## src/rtl/display_pkg.sv

```systemverilog
// Shared constants for the multiplexed 7-segment display: segment codes
// {g,f,e,d,c,b,a} and anode enables (both active-low), plus the scan FSM states.
package display_pkg;

    localparam logic [6:0] SEG_0     = 7'b1000000;
    localparam logic [6:0] SEG_1     = 7'b1111001;
    localparam logic [6:0] SEG_2     = 7'b0100100;
    localparam logic [6:0] SEG_3     = 7'b0110000;
    localparam logic [6:0] SEG_4     = 7'b0011001;
    localparam logic [6:0] SEG_5     = 7'b0010010;
    localparam logic [6:0] SEG_6     = 7'b0000010;
    localparam logic [6:0] SEG_7     = 7'b1111000;
    localparam logic [6:0] SEG_8     = 7'b0000000;
    localparam logic [6:0] SEG_9     = 7'b0010000;
    localparam logic [6:0] SEG_MINUS = 7'b0111111;
    localparam logic [6:0] SEG_BLANK = 7'b1111111;
    localparam logic [6:0] SEG_E     = 7'b0000110;

    localparam logic [3:0] AN_OFF = 4'b1111;
    localparam logic [3:0] AN_D0  = 4'b1110;
    localparam logic [3:0] AN_D1  = 4'b1101;
    localparam logic [3:0] AN_D2  = 4'b1011;
    localparam logic [3:0] AN_D3  = 4'b0111;

    typedef enum logic {
        BLANK = 1'b0,
        SCAN  = 1'b1
    } state_t;

    function automatic logic [3:0] anode_for(input logic [1:0] idx);
        case (idx)
            2'd0:    anode_for = AN_D0;
            2'd1:    anode_for = AN_D1;
            2'd2:    anode_for = AN_D2;
            default: anode_for = AN_D3;
        endcase
    endfunction

endpackage

```

## src/rtl/decodificador_7seg.sv

```systemverilog
// Combinational BCD-to-7-segment decoder (active-low). Values 10..15 show 'E';
// the blank flag forces all segments off.
module decodificador_7seg
    import display_pkg::*;
(
    input  logic [3:0] digito,
    input  logic       apagar,
    output logic [6:0] segmentos
);

    always_comb begin
        segmentos = SEG_E;
        if (apagar) begin
            segmentos = SEG_BLANK;
        end else begin
            case (digito)
                4'd0:    segmentos = SEG_0;
                4'd1:    segmentos = SEG_1;
                4'd2:    segmentos = SEG_2;
                4'd3:    segmentos = SEG_3;
                4'd4:    segmentos = SEG_4;
                4'd5:    segmentos = SEG_5;
                4'd6:    segmentos = SEG_6;
                4'd7:    segmentos = SEG_7;
                4'd8:    segmentos = SEG_8;
                4'd9:    segmentos = SEG_9;
                default: segmentos = SEG_E;
            endcase
        end
    end

endmodule

```

## src/rtl/display_mux_7seg.sv

```systemverilog
// Latches a signed BCD number on load and scans it onto a 4-digit common-anode
// display with a blanking cycle per digit switch. Define DISPLAY_ZERO_BLANK_EN for leading-zero suppression.
module display_mux_7seg
    import display_pkg::*;
#(
    parameter int DIV   = 50000,
    parameter int CNT_W = 20
) (
    input  logic       clk,
    input  logic       rst,
    input  logic       load,
    input  logic [3:0] centena,
    input  logic [3:0] dezena,
    input  logic [3:0] unidade,
    input  logic       neg,
    output logic [3:0] anodo,
    output logic [6:0] segmentos
);

`ifdef DISPLAY_ZERO_BLANK_EN
    localparam bit ZERO_BLANK = 1'b1;
`else
    localparam bit ZERO_BLANK = 1'b0;
`endif

    localparam logic [CNT_W-1:0] LAST_COUNT = CNT_W'(DIV - 1);

    logic [3:0]       centena_q, dezena_q, unidade_q;
    logic             neg_q;
    logic [CNT_W-1:0] prescaler;
    logic             tick;
    state_t           state, next_state;
    logic [1:0]       idx, next_idx;
    logic [3:0]       anodo_next;
    logic [6:0]       segmentos_next;
    logic [3:0]       dec_digito;
    logic             dec_apagar;
    logic [6:0]       dec_segmentos;

    always_ff @(posedge clk or posedge rst) begin
        if (rst) begin
            centena_q <= 4'd0;
            dezena_q  <= 4'd0;
            unidade_q <= 4'd0;
            neg_q     <= 1'b0;
        end else if (load) begin
            centena_q <= centena;
            dezena_q  <= dezena;
            unidade_q <= unidade;
            neg_q     <= neg;
        end
    end

    // The prescaler wraps together with the slot end, so it is 0 during every BLANK cycle.
    assign tick = (prescaler == LAST_COUNT);

    always_ff @(posedge clk or posedge rst) begin
        if (rst) begin
            prescaler <= '0;
        end else if (tick) begin
            prescaler <= '0;
        end else begin
            prescaler <= prescaler + CNT_W'(1);
        end
    end

    always_ff @(posedge clk or posedge rst) begin
        if (rst) begin
            state <= BLANK;
            idx   <= 2'd0;
        end else begin
            state <= next_state;
            idx   <= next_idx;
        end
    end

    always_comb begin
        next_state = state;
        next_idx   = idx;
        case (state)
            BLANK: next_state = SCAN;
            SCAN: begin
                if (tick) begin
                    next_state = BLANK;
                    next_idx   = idx + 2'd1;
                end
            end
            default: next_state = BLANK;
        endcase
    end

    always_comb begin
        dec_digito = unidade_q;
        dec_apagar = 1'b0;
        case (idx)
            2'd0: dec_digito = unidade_q;
            2'd1: begin
                dec_digito = dezena_q;
                dec_apagar = ZERO_BLANK && (centena_q == 4'd0) && (dezena_q == 4'd0);
            end
            2'd2: begin
                dec_digito = centena_q;
                dec_apagar = ZERO_BLANK && (centena_q == 4'd0);
            end
            default: begin
                dec_digito = 4'd0;
                dec_apagar = 1'b1;
            end
        endcase
    end

    decodificador_7seg u_decodificador (
        .digito    (dec_digito),
        .apagar    (dec_apagar),
        .segmentos (dec_segmentos)
    );

    // The sign slot bypasses the decoder since minus is not a BCD value.
    always_comb begin
        anodo_next     = AN_OFF;
        segmentos_next = SEG_BLANK;
        if (state == SCAN) begin
            anodo_next = anode_for(idx);
            if (idx == 2'd3) begin
                segmentos_next = neg_q ? SEG_MINUS : SEG_BLANK;
            end else begin
                segmentos_next = dec_segmentos;
            end
        end
    end

    always_ff @(posedge clk or posedge rst) begin
        if (rst) begin
            anodo     <= AN_OFF;
            segmentos <= SEG_BLANK;
        end else begin
            anodo     <= anodo_next;
            segmentos <= segmentos_next;
        end
    end

endmodule

```

## config.mk

```make
export PLATFORM = ihp-sg13g2
export DESIGN_NAME = display_mux_7seg
export DESIGN_NICKNAME = d
export VERILOG_FILES = /design/src/rtl/display_pkg.sv /design/src/rtl/decodificador_7seg.sv /design/src/rtl/display_mux_7seg.sv
export SDC_FILE = /design/constraint.sdc
export NUM_CORES = 1
export LEC_CHECK = 0
export BUFFER_PORTS_ARGS = -buffer_cell sg13g2_buf_2
export CORE_MARGIN = 25
export CORE_UTILIZATION = 53
export CTS_BUF_LIST = sg13g2_buf_4
export DETAILED_ROUTE_END_ITERATION = 12
export PLACE_DENSITY = 0.74
export SLEW_MARGIN = 20
export SYNTH_ARGS = -nofsm -noshare
export SYNTH_HDL_FRONTEND = slang
export SYNTH_SLANG_ARGS = --single-unit
```

## constraint.sdc

```tcl
create_clock -name clk -period 3.4 [get_ports clk]
set_clock_uncertainty 0.2 [all_clocks]
set_input_delay 0.68 -clock clk [delete_from_list [all_inputs] [get_ports clk]]
set_output_delay 0.68 -clock clk [all_outputs]
set_load 0.005 [all_outputs]
```

==> results of run 1 <==
cell type report:
type | count | share of cell area (%)
clock buffer | 9 | 2.994
clock inverter | 1 | 0.1247
inverter | 19 | 2.370
multi-input combinational | 126 | 34.35
sequential | 47 | 52.77
timing repair buffer | 38 | 7.401
power by group through the flow:
stage	sequential, uW	combinational [uW]	clock, uW
after floorplan	774	45.6	0
after global placement	776	64.7	0
after detailed placement	776	65.5	0
after CTS	767	65.7	206
after global routing	768	72.9	225
final	767	64.6	199
flip-flops by register name, indices dropped and copies added (netlist names):
signal	flops
segmentos	7
state	1
dezena_q	4
prescaler	20
anodo	4
centena_q	4
idx	2
neg_q	1
unidade_q	4
worst min path at each step:
stage                                         end                    start
after global routing       prescaler[3]$_DFF_PP0_   prescaler[3]$_DFF_PP0_
after detailed placement  prescaler[19]$_DFF_PP0_  prescaler[19]$_DFF_PP0_
after global placement    prescaler[19]$_DFF_PP0_  prescaler[19]$_DFF_PP0_
after floorplan           prescaler[19]$_DFF_PP0_  prescaler[19]$_DFF_PP0_
final                     prescaler[19]$_DFF_PP0_  prescaler[19]$_DFF_PP0_
after CTS                 prescaler[19]$_DFF_PP0_  prescaler[19]$_DFF_PP0_
worst register-to-register path, stage delays in order (launching register included):
cell      delay, ns
dfrbpq_1       0.23
buf_1          0.13
buf_1          0.18
mux2_1         0.21
a22oi_1        0.25
xnor2_1        0.16
a221oi_1       0.15
metrics by stage:
step | total power (uW) | hold slack [ns]
after floorplan | 819.1 | 0.06012
after global placement | 840.9 | 0.07514
after detailed placement | 841.2 | 0.07766
after CTS | 1039 | 0.08928
after global routing | 1067 | 0.1139
final | 1031 | 0.09293
routing by layer:
layer,wire (um),track usage [%]
Metal2,2503,8.522
Metal5,0,0
Metal4,70,0
Metal3,2480,7.005
cell usage after synthesis (2+ instances only):
master,n,share of area (%)
dfrbpq_1,47,58
inv_1,19,2.6
mux2_1,19,8.6
xnor2_1,14,5.1
nor2_1,13,2.4
nand2_1,10,1.8
nand4_1,8,2.2
o21ai_1,7,1.6
xor2_1,7,2.5
a22oi_1,6,1.6
and2_1,6,1.4
buf_2,6,1.4
nand3_1,5,1.1
nor2b_1,5,1.1
a21o_1,4,1.3
and4_1,4,1.5
buf_1,4,0.73
nor3_1,4,0.91
a21oi_1,3,0.68
a221oi_1,3,1.1
nand2b_1,3,0.68
nor4_1,2,0.54
nor4_2,2,1.1
cells by family after synthesis:
kind of cell    after synthesis  synth area share [%]
compound gates               23                 6.250
simple gates                 63                 14.96
buf+inv                      30                 5.032
mux                          19                 8.613
xor+xnor                     21                 7.616
flops                        47                 57.53
==> summary.txt, run 1 <==
STA
  – Final setup violating endpoints: 0
  – Max_slew headroom: between 80% and 90%
  – RSZ-0062 raised after global routing: false
  – Final worst slack: 1.750 ns
  – Slew of the pin with the lowest slew margin: 0.2979 ns
  – Max Fclk: around 600 MHz
  – Max-fanout violation count: 0
  – Final TNS setup: 0 ns
  – Final cycle utilization of the critical path: 48.52%
  – Final Hold Fails: 0
  – Final Slew Violations: 0
  – Period minus WS final: 1.650 ns

CTS
  – Clk buf depth: 2
  – Max H-tree Level: 3
  – Root Buffer: buf_4
  – CTS Hold Buffers Added: 0
  – Setup bufs post-CTS: 0
  – Number of CTS-inserted buffers: 9
  – CTS tree: done
  – Worst-Skew Late Latency: 0.21 ns
  – Post-CTS sizing: 0
  – TritonCTS sink count: 47
  – Clock-pin slew on the worst setup and hold paths: 0.04 ns

Critical path
  – Worst path cell trace: buf_1 > buf_1 > mux2_1 > a22oi_1 > xnor2_1 > a221oi_1
  – Setup crit start kind: flip-flop
  – Worst Setup EP: segmentos[3]$_DFF_PP1_
  – CP Capture Type: flip-flop
  – WP data required: between 3 and 4 ns
  – Worst path max stage delay: roughly 0.25 ns
  – Crit Path Class: reg2reg
  – Reg2reg start: idx[0]$_DFFE_PP0P_
  – CP most frequent cell: buf_1
  – Reg-to-reg slack, setup: 1.75 ns
  – Reg2Reg Capture Point: segmentos[3]$_DFF_PP1_
  – Worst path depth: 6
  – Buf/Inv on CP: 2
  – CP max-delay cell: a22oi_1
  – Delay-heaviest family, CP: compound AO/OA/AOI/OAI gates
  – Critical Path Start: idx[0]$_DFFE_PP0P_
  – R2r worst-path depth: 6
  – CP Max Fanout: 7
  – WP data arrival: 1.53 ns

Die
  – Initial Utilization: 55.71%
  – IO Pins: 27
  – Cell Rows: 22
  – Well Taps: 0
  – Area of the core: a little over 0.007 mm^2
  – Die Wd: approximately 140 um
  – Die area: 0.01874 mm^2
  – Die H: 136.9 um

Power
  – Power Dens Cells: around 240 mW/mm^2
  – Leak pwr: ~0.2 uW
  – Worst VDD drop: 2105 uV
  – Reg power frac: between 70% and 80%
  – Clk pwr share: 19.3%
  – Switching pwr: around 140 uW
  – Sw frac: 13.39%
  – Comb power frac: 6.3%
  – Int Pwr: 892.7 uW

Drt
  – DR iter-0 viols: 88
  – # DRC: 0
  – Routed WL: 5.054 mm
  – Vias per inst: 5.804
  – Via count: 1393
  – DR WL/cell: about 21 um
  – Antenna Nets Post-Route: 0
  – DR pass1 iterations: 4

Layout
  – Final nets: 257
  – Area of the multi-input gates: between 0.001 and 0.0015 mm^2
  – Filler instances: ~360
  – Final Instance Area: 0.004364 mm^2
  – Core Util, Final: 60.73%
  – Commonest non-fill, non-tap cells in the layout: dfrbpq_1 (47), buf_2 (26), inv_1 (20)
  – Most common cell after layout, fill and taps aside: dfrbpq_1
  – Ant diodes: 0
  – Register area: 0.002302 mm^2
  – Fraction of layout instances using a drive strength above 1: 15.42%
  – Area Growth Syn to Fin: 9.021%
  – Fin cells: 240

Global route
  – Initial antenna violation count: 0
  – Largest net degree at the start of global routing: 9
  – Grt ovf: 0
  – Total Routing Usage GR: 3.849%
  – First-pass GRT wire length: 8.481 mm
  – Number of global-route vias before repair: between 1500 and 2000

Hold path
  – Hold Path Cell Cnt: 1
  – HP Class: reg2reg

Placement
  – Placed cell count: 230
  – Input/output buffers: 26
  – RD Place Congestion: 0.5016
  – Placement Cell Area: ~0.0042 mm^2
  – Post-DP HPWL: between 4 and 5 mm
  – Placement-stage worst setup slack: 1.711 ns

Logic synthesis
  – Syn_nets: 219
  – Seq/Total Area, Yosys: about 58%
  – Mean Syn Cell Area: ~20 um^2
  – Yosys warns: 1
  – Synth unique cells: 25
  – Netlist Area Pre-Place: 0.004003 mm^2
  – Mapped Cells: a little over 200
  – #FFs+latches synth: 47
  – Synth Flop Type: dfrbpq_1

Flow run
  – Max Cap Violations: 0

Status
  – Status: finished, final reports clean
Power figures use the tool's default switching activity.
==> run 2, diff against run 1 <==
==> constraint.sdc (replaced) <==
create_clock -name clk -period 1.6 [get_ports clk]
set_clock_uncertainty 0.2 [all_clocks]
set_input_delay 0.32 -clock clk [delete_from_list [all_inputs] [get_ports clk]]
set_output_delay 0.32 -clock clk [all_outputs]
set_load 0.005 [all_outputs]
==> run 2 against run 1 <==
Setup slack worse by 1.6 ns. Count of clock-buffer cells in the layout stayed put. Cell count rose by 0.83%. Via count up 4.2%. Utilization rose by 0.51 points. First-iteration DRC count increased by 41%. Die area stayed put. Highest routed layer unchanged.
==> summary.txt, run 2 (synthesized netlist as in run 1, its figures left out) <==
Layout
  – Filler instances: 359 (-0.55%)
  – Commonest non-fill, non-tap cells in the layout: dfrbpq_1 (47), buf_2 (29), inv_1 (20)
  – Regs by FF count: prescaler: 20 flops, segmentos: 7 flops
  – Top reg by flops: prescaler
  – Final nets: 259 (+0.78%)
  – Ant diodes: 0 (unchanged)
  – Max reg flops: 20 (unchanged)
  – Most common cell after layout, fill and taps aside: dfrbpq_1
  – Core Util, Final: 61.24% (+0.51 points)
  – Fraction of layout instances using a drive strength above 1: 16.94% (+1.5 points)
  – Area Growth Syn to Fin: 9.927%

Die
  – Die Wd: 136.9 um (unchanged)
  – Well Taps: 0 (unchanged)
  – Die H: 136.9 um (unchanged)
  – Die area: 0.01874 mm^2 (unchanged)
  – Area of the core: 0.007185 mm^2 (unchanged)
  – IO Pins: 27 (unchanged)
  – Initial Utilization: 55.71% (unchanged)
  – Cell Rows: 22 (unchanged)

Drt
  – DR pass1 iterations: 4 (unchanged)
  – DR WL/cell: 23.38 um (+11%)
  – Routed WL: 5.658 mm (+12%)
  – Antenna Nets Post-Route: 0 (unchanged)
  – # DRC: 0 (unchanged)
  – Vias per inst: 6.000 (+3.4%)
  – Via count: 1452 (+4.2%)
  – DR iter-0 viols: 124 (+41%)

CTS
  – Worst-Skew Late Latency: 0.23 ns (+0.02 ns)
  – Max H-tree Level: 3 (unchanged)
  – Clock-pin slew on the worst setup and hold paths: 0.04 ns (about the same)
  – Post-CTS sizing: 0 (unchanged)
  – TritonCTS sink count: 47 (unchanged)
  – CTS Hold Buffers Added: 0 (unchanged)
  – Setup bufs post-CTS: 0 (unchanged)
  – CTS tree: done
  – Root Buffer: buf_4
  – Clk buf depth: 2 (unchanged)
  – Number of CTS-inserted buffers: 9 (unchanged)

STA
  – Max_slew headroom: 85.83% (-2.3 points)
  – Final Hold Fails: 0 (unchanged)
  – Final TNS setup: 0 ns (unchanged)
  – Final cycle utilization of the critical path: 90.43% (+42 points)
  – Slew of the pin with the lowest slew margin: 0.3553 ns (+0.05741 ns)
  – Period minus WS final: 1.447 ns (-0.2027 ns)
  – Max Fclk: 691.2 MHz (+14%)
  – Final setup violating endpoints: 0 (unchanged)
  – Final Slew Violations: 0 (unchanged)
  – Max-fanout violation count: 0 (unchanged)
  – Final hold slack: 0.06627 ns (-0.02665 ns)
  – RSZ-0062 raised after global routing: false

Placement
  – RD Place Congestion: 0.5021 (about the same)
  – Input/output buffers: 26 (unchanged)
  – Post-DP HPWL: 4.436 mm (+8.1%)

Global route
  – Number of global-route vias before repair: 1611 (+6.4%)
  – First-pass GRT wire length: 9.482 mm (+12%)
  – Initial antenna violation count: 0 (unchanged)
  – Largest net degree at the start of global routing: 9 (unchanged)
  – Grt ovf: 0 (unchanged)
  – Total Routing Usage GR: 4.342% (+0.49 points)

Power
  – Leak pwr: 0.1983 uW (-0.88%)
  – Worst VDD drop: 5224 uV (+150%)
  – Power Dens Cells: 503.2 mW/mm^2 (+110%)

Critical path
  – WP data required: 1.48 ns (-1.80 ns)
  – Crit Path Class: reg2reg
  – WP data arrival: 1.33 ns (-0.20 ns)
  – Setup crit start kind: flip-flop
  – CP Max Fanout: 7 (unchanged)
  – CP Capture Type: flip-flop

Hold path
  – HP Class: in2reg

Status
  – Status: finished, final reports clean

Flow run
  – Max Cap Violations: 0 (unchanged)
==> run 2: changes by cell type in the layout (fill, tap and decap cells not counted), sizes merged <==
cell / before / now
buf: 47 / 49
==> run 2: path summary, 6_finish.rpt <==
kind / slack [ns] / depth (start not counted) / to / start
min reg2reg: 0.10 / 1 / prescaler[19]$_DFF_PP0_ / prescaler[19]$_DFF_PP0_
min: 0.07 / 3 / centena_q[2]$_DFFE_PP0P_ / centena[2]
max in group asynchronous: 0.64 / 4 / prescaler[14]$_DFF_PP0_ / rst
min in group asynchronous: 0.22 / 2 / prescaler[0]$_DFF_PP0_ / rst
max reg2reg: 0.15 / 5 / segmentos[4]$_DFF_PP1_ / idx[0]$_DFFE_PP0P_
max: 0.15 / 5 / segmentos[4]$_DFF_PP1_ / idx[0]$_DFFE_PP0P_
==> run 2: where the power goes <==
part | total, uW | switching [uW] | internal, uW
Combinational | 146 | 68.7 | 76.9
Sequential | 1630 | 13.9 | 1620
Clock | 439 | 231 | 208
Total | 2210 | 314 | 1900
==> run 2: final cells by class <==
class / count / area (um^2) / share of cell area [%]
clock buffer: 9 / 130.6 / 2.969
clock inverter: 1 / 5.443 / 0.1237
inverter: 19 / 103.4 / 2.351
multi-input combinational: 126 / 1499 / 34.06
sequential: 47 / 2302 / 52.33
timing repair buffer: 40 / 359.3 / 8.165
==> run 2: metal layers <==
| metal | track usage (%) | vias up | wire length (um) |
|---|---|---|---|
| Metal1 | - | 803 | - |
| Metal3 | 7.483 | 14 | 2692 |
| Metal5 | 0 | - | 0 |
| Metal4 | 0 | 0 | 69 |
| Metal2 | 10.15 | 635 | 2897 |
==> run 2: worst max-delay path: stages (launching register included) <==
cell and delay, ns:
dfrbpq_1 0.26, mux2_1 0.19, a22oi_1 0.29, buf_1 0.17
inv_1 0.04, a221oi_1 0.15
==> run 2: per-stage QoR <==
| step | power [uW] | cells | worst slack, ns | area, um^2 |
|---|---|---|---|---|
| global placement | 1791 | 232 | 0.2385 | 4264 |
| CTS | 2231 | 242 | 0.1517 | 4400 |
| floorplan | 1741 | 203 | 0.05100 | 4003 |
| global route | 2288 | 242 | 0.03976 | 4400 |
| detailed placement | 1796 | 232 | 0.1755 | 4264 |
| finish | 2214 | 242 | 0.1531 | 4400 |
